## src/rtl/serial_subtractor_if.sv

```systemverilog
// Handshake and operand/result bundle between a controlling FSM and serial_subtractor.
interface serial_subtractor_if #(
  parameter int unsigned WIDTH = 8
);
  logic             start;
  logic [WIDTH-1:0] A;
  logic [WIDTH-1:0] B;
  logic             Bin;
  logic             busy;
  logic             done;
  logic [WIDTH-1:0] Diff;
  logic             Bout;
  logic             Zero;

  modport master (
    output start, A, B, Bin,
    input  busy, done, Diff, Bout, Zero
  );

  modport slave (
    input  start, A, B, Bin,
    output busy, done, Diff, Bout, Zero
  );
endinterface

```

## src/rtl/serial_subtractor.sv

```systemverilog
// Bit-serial A - B - Bin, LSB first, one full-subtractor cell and a registered borrow.
module serial_subtractor #(
  parameter int unsigned WIDTH = 8
) (
  input logic               clk,
  input logic               rst,
  serial_subtractor_if.slave bus
);
  localparam int unsigned CW = $clog2(WIDTH) + 1;

  typedef enum logic [1:0] {IDLE, RUN, DONE} state_t;

  state_t           state_q, state_d;
  logic [CW-1:0]    cnt_q;
  logic [WIDTH-1:0] a_sr, b_sr, res_sr, diff_q;
  logic             br_q, bout_q, zero_q, busy_q, done_q;

  logic             a, b, d, br_n, last;
  logic [WIDTH-1:0] res_n;

  always_comb begin
    a     = a_sr[0];
    b     = b_sr[0];
    d     = a ^ b ^ br_q;
    br_n  = (~a & b) | (~a & br_q) | (b & br_q);
    res_n = {d, res_sr[WIDTH-1:1]};
    last  = (cnt_q == CW'(WIDTH - 1));
  end

  always_comb begin
    state_d = state_q;
    unique case (state_q)
      IDLE:    if (bus.start) state_d = RUN;
      RUN:     if (last)      state_d = DONE;
      DONE:                   state_d = IDLE;
      default:                state_d = IDLE;
    endcase
  end

  always_ff @(posedge clk) begin
    if (rst) state_q <= IDLE;
    else     state_q <= state_d;
  end

  // busy/done are decoded from the next state so they come straight off flops.
  always_ff @(posedge clk) begin
    if (rst) begin
      busy_q <= 1'b0;
      done_q <= 1'b0;
    end else begin
      busy_q <= (state_d == RUN);
      done_q <= (state_d == DONE);
    end
  end

  always_ff @(posedge clk) begin
    if (rst) begin
      a_sr   <= '0;
      b_sr   <= '0;
      res_sr <= '0;
      br_q   <= 1'b0;
      cnt_q  <= '0;
      diff_q <= '0;
      bout_q <= 1'b0;
      zero_q <= 1'b1;
    end else begin
      unique case (state_q)
        IDLE: begin
          if (bus.start) begin
            a_sr  <= bus.A;
            b_sr  <= bus.B;
            br_q  <= bus.Bin;
            cnt_q <= '0;
          end
        end
        RUN: begin
          a_sr   <= a_sr >> 1;
          b_sr   <= b_sr >> 1;
          res_sr <= res_n;
          br_q   <= br_n;
          cnt_q  <= cnt_q + CW'(1);
          if (last) begin
            diff_q <= res_n;
            bout_q <= br_n;
            zero_q <= (res_n == '0);
          end
        end
        default: ;
      endcase
    end
  end

  assign bus.busy = busy_q;
  assign bus.done = done_q;
  assign bus.Diff = diff_q;
  assign bus.Bout = bout_q;
  assign bus.Zero = zero_q;
endmodule

```

## src/flat_wrapper.sv

```systemverilog
// flat-port wrapper written by rule: the top's interface ports become plain ports
module serial_subtractor_flat 
#(
  parameter int unsigned WIDTH = 8
)
  (clk, rst, bus_start, bus_A, bus_B, bus_Bin, bus_busy, bus_done, bus_Diff, bus_Bout, bus_Zero);
  serial_subtractor_if #(.WIDTH(WIDTH)) bus_i ();
  input logic clk;
  input logic rst;
  input wire logic [$bits(bus_i.start)-1:0] bus_start;
  input wire logic [$bits(bus_i.A)-1:0] bus_A;
  input wire logic [$bits(bus_i.B)-1:0] bus_B;
  input wire logic [$bits(bus_i.Bin)-1:0] bus_Bin;
  output wire logic [$bits(bus_i.busy)-1:0] bus_busy;
  output wire logic [$bits(bus_i.done)-1:0] bus_done;
  output wire logic [$bits(bus_i.Diff)-1:0] bus_Diff;
  output wire logic [$bits(bus_i.Bout)-1:0] bus_Bout;
  output wire logic [$bits(bus_i.Zero)-1:0] bus_Zero;
  assign bus_i.start = bus_start;
  assign bus_i.A = bus_A;
  assign bus_i.B = bus_B;
  assign bus_i.Bin = bus_Bin;
  assign bus_busy = bus_i.busy;
  assign bus_done = bus_i.done;
  assign bus_Diff = bus_i.Diff;
  assign bus_Bout = bus_i.Bout;
  assign bus_Zero = bus_i.Zero;
  serial_subtractor #(.WIDTH(WIDTH)) u_core (.clk(clk), .rst(rst), .bus(bus_i));
endmodule
```

## config.mk

```make
export PLATFORM = asap7
export DESIGN_NAME = serial_subtractor_flat
export DESIGN_NICKNAME = d
export VERILOG_FILES = /design/src/rtl/serial_subtractor_if.sv /design/src/rtl/serial_subtractor.sv /design/src/flat_wrapper.sv
export SDC_FILE = /design/constraint.sdc
export NUM_CORES = 1
export LEC_CHECK = 0
export BUFFER_PORTS_ARGS = -buffer_cell BUFx4_ASAP7_75t_R
export CORE_MARGIN = 2
export CORE_UTILIZATION = 40
export CORNER = BC
export DETAILED_ROUTE_END_ITERATION = 6
export PLACE_DENSITY = 0.73
export SETUP_SLACK_MARGIN = 30.0
export SLEW_MARGIN = 10
export SYNTH_ARGS = -nofsm -noshare
export SYNTH_HDL_FRONTEND = slang
export SYNTH_SLANG_ARGS = --single-unit
```

## constraint.sdc

```tcl
# times in ps, capacitances in fF
create_clock -name clk -period 142 [get_ports clk]
set_input_delay 14.2 -clock clk [delete_from_list [all_inputs] [get_ports clk]]
set_output_delay 14.2 -clock clk [all_outputs]
set_load 2 [all_outputs]
```

==> flow_summary.ini, run 1 <==
[timing]
skew_ps = 4.21
max_freq_mhz = 5970
rsz0062_at_grt = true
period_minus_slack_ps = 168
setup_viol = 40
worstMarginPinSlew_ps = 57.7
fin_crit_sh_pct = 118
slew_viol_final = 0
worst_slack_ps = -25.6
slew-limit-headroom_pct = 82.0
hold_violations = 0

[yosys]
synth_common_cells = DFFHQNx1 (40), OA211x2 (32), INVx1 (25)
netlist_area_um2 = 27.5
synth_top_area_cell = DFFHQNx1
synth-simple-area-share_pct = 10.9
synth_comb_area_leader = compound AO/OA/AOI/OAI gates
seq_area_frac_synth_pct = 42.4
synthTopCellsByArea = DFFHQNx1 (42%), OA211x2 (14%), AOI211x1 (9.5%)
yosys.area_share.xor_xnor_pct = 0
yosys_warnings = 1
synth.avg_cell_area_um2 = 0.141
synth_async_sr_flop_share_pct = 0
syn_nets = 216
synth_top_cell_area_share_pct = 42.4
yosysUniqueCellTypes = 24
synth-seq-cells = 40
yosysMostFrequentCell = DFFHQNx1
synth_compound_area_share_pct = 36.5
synthCells = 195
synthAdderAreaFrac_pct = 0.743
synth_ff_type = DFFHQNx1

[routing]
wl_um = 571
dr_total_vias = 2047
drt-initial-drc-count = 53
post_drt_wl_per_cell_um = 1.71
drc = 0
routed_via_density = 6.13
ant_nets = 0
firstDrtPassIters = 2

[final_layout]
final_core_util_pct = 57.8
n_antenna_cell = 0
nets = 294
area_growth_pct = 39.7
layout-drive-gt1-share_pct = 53.3
n_fill_cell = 320

[worst_setup_path]
setup.worst_path.start_class = register
endpoint_kind = register
critPathMaxStageDelay_ps = 46
critical_path_arrival_ps = 199
cp.required_ps = 174
critPathSlowestCell = DFFHQNx1
critical_path.top_delay_family = flip-flops
crit_chain = INVx2 -> FAx1 -> BUFx3 -> OR4x1 -> OAI21x1 -> AO21x2
path_buf_inv = 2
cp_max_fo = 3
critical_path_class = reg -> reg

[pwr]
p_leak_nw = 26.4
internal_power_w = 0.000675
power_frac_comb_pct = 21.3
clkPwrFrac_pct = 27.8
powerDensity_nw_per_um2 = 23800
p_sw_w = 0.000240
peakVddDrop_v = 0.00531
p_seq_share_pct = 50.9
swShare_pct = 26.3

[place]
portBuffers = 31
hpwl_um = 398
gp_congestion = 0.504
pre_cts_slack_ps = -27.6

[grt]
grt_usage_pct = 4.70
grt_first_pass_wirelength_um = 937
grt_pass1_vias = 2042
grt_max_degree = 23
grt-ovfl-total = 0

[cts]
clk_pin_slew_ps = 29
clk_latency_ps = 40
clk_path_buf_depth = 2
htreeDepth = 2
root_buffer = BUFx2
numCtsBuffers = 5
cts_tree = done
cts_sinks = 40
cts_hold_buf = 0

[floorplanning]
die_area_um2 = 151
io_pins = 32
coreArea_um2 = 66.5
start_util_pct = 41.3
die_w_um = 12.3
rows = 30
die_h_um = 12.3

[run_status]
status = finished, violations left
failed_checks = setup timing

[job]
max_cap_viol_count = 0

[min_path]
hold_class = in -> reg
-- sequential cells by signal, summed over array words and instances, names as in the netlist --
name	count
u_core.br_q	1
u_core.bus.Zero	1
u_core.a_sr	8
u_core.res_sr	7
u_core.bus.Diff	8
u_core.bus.busy	1
u_core.state_q	1
u_core.b_sr	8
u_core.bus.Bout	1
u_core.cnt_q	4
-- metal layers --
layer  share of wire [%]  GRT usage (%)  vias to the layer above  wire [µm]
M6                     0              0                        0          0
M7                     0              0                        -          0
M2                    38           9.43                     1091        218
M5                   4.4           1.84                        0         25
M1                     -              -                      845          -
M4                   6.7           1.53                       26         38
M3                    51           9.94                       85        289
-- what timing repair did --
action | CTS | global route
pin swaps | 21 | 5
cloned | 3 | 0
endpoints found under the setup margin | 52 | 52
endpoints found under the hold margin | 0 | 0
gates resized for setup | 39 | 6
setup buffers | 13 | 10
-- layout make-up --
type	count	area, µm²	area share [%]
multi-input combinational	113	13.5	35.2
sequential	40	11.7	30.4
timing repair buffer	86	9.43	24.6
tap	60	1.75	4.56
inverter	27	1.27	3.30
clock buffer	8	0.744	1.94
-- worst paths after layout --
check,startpoint,endpoint,slack (ps),cells after the start
worst max-delay path,u_core.br_q$_SDFFE_PP0P_,u_core.bus.Zero$_SDFFE_PP1P_,-26,6
worst min-delay path,bus_B[7],u_core.b_sr[7]$_SDFFE_PP0P_,2,3
worst max register to register,u_core.br_q$_SDFFE_PP0P_,u_core.bus.Zero$_SDFFE_PP1P_,-26,6
worst min register to register,u_core.b_sr[2]$_SDFFE_PP0P_,u_core.b_sr[2]$_SDFFE_PP0P_,40,1
-- per-stage QoR --
stage / hold WS [ps] / cell area (µm²) / setup TNS [ps] / power (W) / instances
finish: 1.79 / 38.4 / -534 / 0.000915 / 334
CTS: 1.20 / 37.4 / -414 / 0.000913 / 324
floorplan: 28.6 / 28.3 / -188 / 0.000608 / 195
detailed placement: 39.3 / 34.1 / -311 / 0.000649 / 300
global route: 0.467 / 38.4 / -668 / 0.000938 / 334
global placement: 39.3 / 34.1 / -328 / 0.000647 / 300
-- cells by family (layout without fill, tap and decap cells) --
group / count (synthesis) / after routing
fa+ha+maj: 1 / 1
buf+inv: 43 / 121
flops: 40 / 40
compound gates: 81 / 82
simple gates: 30 / 30
-- worst register-to-register path: stages (launching register included) --
cell and delay, ps:
DFFHQNx1 46, INVx2 10, FAx1 37, BUFx3 18, OR4x1 24, OAI21x1 9
AO21x2 15
-- power by group through the flow --
stage                     combinational, W  clock (W)  sequential, W
after global placement            0.000165          0       0.000482
final                             0.000195   0.000255       0.000466
after floorplan                   0.000128          0       0.000481
after detailed placement          0.000167          0       0.000482
after CTS                         0.000192   0.000256       0.000466
after global routing              0.000203   0.000267       0.000468
-- layout by cell type (no fill, tap or decap), drive strengths merged --
master	synthesis	final
BUF	16	94
DFFHQN	40	40
OA211	32	32
INV	27	27
OAI21	17	17
AOI211	15	15
NAND2	14	14
AO21	10	10
OA21	3	4
OR3	4	4
OR4	4	4
AND3	3	3
AND2	3	3
AOI21	2	2
AO22	2	2
NOR2	1	1
AND5	1	1
FA	1	1
Power figures use the tool's default switching activity.
==> run 2: changes to the inputs <==
--- a/config.mk
+++ b/config.mk
@@ -5,6 +5,7 @@
 export SDC_FILE = /design/constraint.sdc
 export NUM_CORES = 1
 export LEC_CHECK = 0
+export ABC_AREA = 1
 export BUFFER_PORTS_ARGS = -buffer_cell BUFx4_ASAP7_75t_R
 export CORE_MARGIN = 2
 export CORE_UTILIZATION = 40
==> run 2 against run 1 <==
Against the previous run:
- die area rose by 5.5%
- flip-flop and latch count did not move
- the run still ends with setup timing unresolved
- synthesized cell count is 15% higher
- critical path depth is 2 higher
- first-iteration DRC count is 32% higher
- sequential share of layout area shrank 1.9 points
- combinational power up 29%
- setup slack improved by 6.1 ps
- cell count up 9.3%
- routed wire length rose by 3.5%
- critical path type unchanged
==> flow_summary.ini, run 2 <==
[run_status]
status = finished, violations left
failed_checks = setup timing

[place]
gp_congestion = 0.545
portBuffers = 31
dpl_cell_area_um2 = 36.2
place_inst = 331
hpwl_um = 388

[routing]
drc = 0
post_drt_wl_per_cell_um = 1.62
wl_um = 591
ant_nets = 0
dr_total_vias = 2101
routed_via_density = 5.76
firstDrtPassIters = 2
drt-initial-drc-count = 70

[pwr]
clkPwrFrac_pct = 30.0
powerDensity_nw_per_um2 = 24900
power_frac_comb_pct = 24.6
p_sw_w = 0.000278
p_seq_share_pct = 45.4
p_leak_nw = 28.0
peakVddDrop_v = 0.00672
power_w = 0.00102
internal_power_w = 0.000743
swShare_pct = 27.2

[grt]
grt_usage_pct = 4.35
grt_pass1_vias = 2059
grt-ovfl-total = 0
grt_first_pass_wirelength_um = 941
grt_max_degree = 31

[cts]
numCtsBuffers = 5
clk_path_buf_depth = 2
root_buffer = BUFx2
cts_hold_buf = 0
clk_pin_slew_ps = 29
clk_latency_ps = 41
cts_tree = done
htreeDepth = 2
cts_sinks = 40

[timing]
fin_crit_sh_pct = 114
hold_violations = 0
worst_slack_ps = -19.5
hold_slack_ps = 0.386
skew_ps = 3.66
slew-limit-headroom_pct = 80.8
worstMarginPinSlew_ps = 61.5
setup_viol = 36
rsz0062_at_grt = true
max_freq_mhz = 6190
slew_viol_final = 0
period_minus_slack_ps = 162

[yosys]
yosys_warnings = 1
synth_top_area_cell = DFFHQNx1
synthTopCellsByArea = DFFHQNx1 (39%), OAI21x1 (9.8%), OA21x2 (9.3%)
synth_common_cells = DFFHQNx1 (40), OA21x2 (27), INVx1 (26)
synth_ff_type = DFFHQNx1
synth.avg_cell_area_um2 = 0.132
synth_async_sr_flop_share_pct = 0
synth-seq-cells = 40
yosysMostFrequentCell = DFFHQNx1
syn_nets = 246
yosysUniqueCellTypes = 24
synthCells = 225
netlist_area_um2 = 29.7
synth_top_cell_area_share_pct = 39.2
seq_area_frac_synth_pct = 39.2

[worst_setup_path]
cp_max_fo = 2
cp.required_ps = 174
critical_path_arrival_ps = 193
reg2reg_slack_ps = -20
endpoint_kind = register
setup.worst_path.start_class = register
critical_path_class = reg -> reg

[final_layout]
n_fill_cell = 355
fin_area_um2 = 41.0
area_growth_pct = 37.9
layout_commonest_cell = DFFHQNx1
layout_common_cells = DFFHQNx1 (37), BUFx3 (30), OA21x2 (27)
final_cells = 365
final_core_util_pct = 57.5
nets = 323
n_antenna_cell = 0
layout-drive-gt1-share_pct = 53.5

[job]
max_cap_viol_count = 0

[floorplanning]
die_w_um = 12.6
coreArea_um2 = 71.4
die_h_um = 12.6
start_util_pct = 41.6
io_pins = 32
die_area_um2 = 159
rows = 31

[min_path]
hold_class = in -> reg
-- run 2: cell types whose count changed after synthesis, moves of 3 or more --
cell and delta:
OA21x2 +24, BUFx2 -7, NOR2x2 +10, NOR2x1 +11, AOI21x1 +14, BUFx4f +3
OR3x1 -3, OA211x2 -30, AO21x1 +11, OAI21x1 +8, AOI211x1 -15, NAND2x2 +3
-- run 2: cell families after synthesis --
| family | synth area share [%] |
|---|---|
| adder cells (fa/ha/maj) | 0.686 |
| AND/OR/NAND/NOR | 17.5 |
| AO/OA/AOI/OAI | 32.4 |
| flip-flops | 39.2 |
| buffers and inverters | 10.2 |
-- run 2: timing repair --
action,4_1_cts,5_1_grt
gates resized for setup,46,5
pin swaps,37,7
setup buffers,16,5
cloned,4,1
setup endpoints to repair,52,52
-- run 2: final timing paths --
| check | start | end | cells after the start |
|---|---|---|---|
| worst min register to register | u_core.res_sr[2]$_SDFFE_PP0P_ | u_core.res_sr[1]$_SDFFE_PP0P_ | 1 |
| worst min-delay path | bus_B[7] | u_core.b_sr[7]$_SDFFE_PP0P_ | 4 |
| worst max register to register | u_core.br_q$_SDFFE_PP0P_ | u_core.bus.Zero$_SDFFE_PP1P_ | 8 |
| worst max-delay path | u_core.br_q$_SDFFE_PP0P_ | u_core.bus.Zero$_SDFFE_PP1P_ | 8 |
-- run 2: final cells by class --
| cell class | instances | area [µm²] | area share (%) |
|---|---|---|---|
| well taps | 62 | 1.81 | 4.41 |
| clock buffers | 8 | 0.948 | 2.31 |
| inverters | 29 | 1.40 | 3.41 |
| repair buffers | 82 | 9.23 | 22.5 |
| multi-input cells | 144 | 15.9 | 38.8 |
| flip-flops and latches | 40 | 11.7 | 28.5 |
-- run 2: power groups by stage --
stage                     combinational (W)  sequential [W]  clock, W
final                              0.000251        0.000463  0.000307
after CTS                          0.000244        0.000463  0.000306
after global placement             0.000208        0.000480         0
after detailed placement           0.000210        0.000480         0
after global routing               0.000260        0.000465  0.000321
after floorplan                    0.000170        0.000479         0
-- run 2: stage by stage --
step	TNS [ps]	worst slack [ps]
3_5_place_dp	-87.4	-25.0
4_1_cts	-179	-17.0
2_1_floorplan	-133	-21.7
3_3_place_gp	-77.1	-21.9
6_report	-245	-19.5
5_1_grt	-360	-26.6
-- run 2: worst max-delay path, stage by stage, from the launching register on --
cell and delay, ps:
DFFHQNx1 43, INVx1 11, FAx1 36, BUFx3 18
NOR2x1 9, NAND2x1 9, NOR2x1 10, AOI21x1 9
NAND2x1 9
-- run 2: routing by layer --
layer,track usage [%],wire (µm)
M3,8.50,296
M6,0,0
M2,9.60,234
M7,0,0
M5,1.26,15
M4,1.79,44
==> run 3: changes to the inputs <==
--- a/config.mk
+++ b/config.mk
@@ -7,11 +7,11 @@
 export LEC_CHECK = 0
 export ABC_AREA = 1
 export BUFFER_PORTS_ARGS = -buffer_cell BUFx4_ASAP7_75t_R
-export CORE_MARGIN = 2
+export CORE_MARGIN = 1
 export CORE_UTILIZATION = 40
 export CORNER = BC
 export DETAILED_ROUTE_END_ITERATION = 6
-export PLACE_DENSITY = 0.73
+export PLACE_DENSITY = 0.71
 export SETUP_SLACK_MARGIN = 30.0
 export SLEW_MARGIN = 10
 export SYNTH_ARGS = -nofsm -noshare
==> constraint.sdc (replaced) <==
# times in ps, capacitances in fF
create_clock -name clk -period 190 [get_ports clk]
set_input_delay 19 -clock clk [delete_from_list [all_inputs] [get_ports clk]]
set_output_delay 19 -clock clk [all_outputs]
set_load 2 [all_outputs]
==> run 3 against run 2 <==
Against the previous run:
- cell count fell by 11%
- largest power group unchanged
- global-route usage grew 1.0 points
- clock skew shrank 1.0 ps
- sequential power down 25%
- design area decreased by 15%
- worst hold slack improved by 1.1 ps
- non-clock buffer count down 39
- critical endpoint unchanged
- the run now ends clean
- die area fell by 29%
==> flow_summary.ini, run 3 (synthesis gave the netlist of run 2 again) <==
[final_layout]
nets = 282
layout_commonest_cell = DFFHQNx1
n_antenna_cell = 0
layout_common_cells = DFFHQNx1 (38), BUFx4 (31), OA21x2 (27)
n_fill_cell = 392
multi_input_area_um2 = 15.0
layout-drive-gt1-share_pct = 41.2
fin_area_um2 = 35.0
final_cells = 324
area_growth_pct = 17.6
final-seq-area_um2 = 11.7

[timing]
period_minus_slack_ps = 159
setup_viol = 0
rsz0062_at_grt = true
worstMarginPinSlew_ps = 54.7
hold_violations = 0
fin_crit_sh_pct = 83.6
slew-limit-headroom_pct = 82.9
skew_ps = 2.65
hold_slack_ps = 1.48
slew_viol_final = 0
max_freq_mhz = 6290
finalSetupTns_ps = 0

[cts]
numCtsBuffers = 5
root_buffer = BUFx2
clk_pin_slew_ps = 27
clk_path_buf_depth = 2
clk_latency_ps = 38
htreeDepth = 2
cts_sinks = 40
cts_tree = done

[routing]
routed_via_density = 5.81
post_drt_wl_per_cell_um = 1.41
drc = 0
firstDrtPassIters = 3
ant_nets = 0
wl_um = 457
drt-initial-drc-count = 21
dr_total_vias = 1882

[pwr]
p_leak_nw = 20.8
powerDensity_nw_per_um2 = 18900
clkPwrFrac_pct = 25.0
p_sw_w = 0.000189
internal_power_w = 0.000471
p_seq_share_pct = 52.6
peakVddDrop_v = 0.00457
power_frac_comb_pct = 22.4
swShare_pct = 28.6

[floorplanning]
die_area_um2 = 113
die_h_um = 10.6
die_w_um = 10.6
rows = 31
coreArea_um2 = 71.9
io_pins = 32
start_util_pct = 41.4

[worst_setup_path]
r2r_cells = 6
reg2reg_slack_ps = 31
cp.required_ps = 221
r2r_start = u_core.cnt_q[0]$_SDFFE_PP0P_
timing.rr.end = u_core.bus.Zero$_SDFFE_PP1P_
critical_path_arrival_ps = 190
setup.worst_path.start_class = register
critical_path_class = reg -> reg
endpoint_kind = register
cp_max_fo = 10

[place]
dpl_cell_area_um2 = 33.7
gp_congestion = 0.522
place_inst = 311
portBuffers = 31
hpwl_um = 333

[grt]
grt_max_degree = 31
grt_pass1_vias = 1850
grt-ovfl-total = 0
grt_first_pass_wirelength_um = 788
grt_usage_pct = 5.40

[min_path]
hold_class = in -> reg
min_to = u_core.a_sr[7]$_SDFFE_PP0P_
hold_path_depth = 2
worstHoldStart = rst

[run_status]
status = finished clean

[job]
max_cap_viol_count = 0
## run 3: metrics by stage
stage / utilization, % / worst slack (ps) / total power [W]
floorplan: - / 25.8 / 0.000481
global placement: 46.9 / 19.7 / 0.000497
detailed placement: 46.9 / 16.1 / 0.000498
CTS: 47.9 / 29.0 / 0.000655
global route: 48.7 / 24.9 / 0.000676
finish: 48.7 / 31.1 / 0.000659
## run 3: how the worst max path moves through the flow
stage | from | to | slack, ps | depth (start not counted)
final | u_core.cnt_q[0]$_SDFFE_PP0P_ | u_core.bus.Zero$_SDFFE_PP1P_ | 31 | 6
after global routing | u_core.b_sr[0]$_SDFFE_PP0P_ | u_core.bus.Zero$_SDFFE_PP1P_ | 25 | 8
after CTS | u_core.br_q$_SDFFE_PP0P_ | u_core.bus.Zero$_SDFFE_PP1P_ | 29 | 8
after detailed placement | u_core.b_sr[0]$_SDFFE_PP0P_ | u_core.bus.Zero$_SDFFE_PP1P_ | 16 | 7
after global placement | u_core.b_sr[0]$_SDFFE_PP0P_ | u_core.bus.Zero$_SDFFE_PP1P_ | 20 | 7
after floorplan | u_core.b_sr[0]$_SDFFE_PP0P_ | u_core.bus.Zero$_SDFFE_PP1P_ | 26 | 7
## run 3: critical path, stage by stage (launching register included)
cell and delay, ps:
DFFHQNx1 55, NOR2x2 19, NAND2x1 16, BUFx3 25
INVx2 9, AO21x1 17, NAND2x1 9
## run 3: layer usage
| metal | up-vias | wire (µm) | share of wire [%] | GRT usage [%] |
|---|---|---|---|---|
| M7 | - | 0 | 0 | 0 |
| M6 | 0 | 0 | 0 | 0 |
| M4 | 13 | 32 | 7.0 | 2.21 |
| M5 | 0 | 11 | 2.4 | 1.51 |
| M2 | 1017 | 203 | 44 | 12.6 |
| M3 | 53 | 208 | 46 | 10.0 |
| M1 | 799 | - | - | - |
## run 3: area by class of cell
| cell class | count | share of cell area [%] |
|---|---|---|
| repair buffers | 43 | 12.7 |
| well taps | 62 | 5.17 |
| flip-flops and latches | 40 | 33.4 |
| multi-input cells | 142 | 43.0 |
| clock buffers | 8 | 1.79 |
| inverters | 29 | 3.88 |
## run 3: power groups by stage
stage | clock (W) | sequential [W] | combinational [W]
detailed placement | 0 | 0.000359 | 0.000139
floorplan | 0 | 0.000358 | 0.000123
global placement | 0 | 0.000359 | 0.000138
CTS | 0.000166 | 0.000347 | 0.000142
finish | 0.000165 | 0.000347 | 0.000148
global route | 0.000173 | 0.000348 | 0.000154
## run 3: what timing repair did
action	4_1_cts	5_1_grt
setup endpoints to repair	6	5
setup buffers	1	4
pin swaps	1	3
hold buffers	0	0
gates resized for setup	2	4
endpoints found under the hold margin	0	0
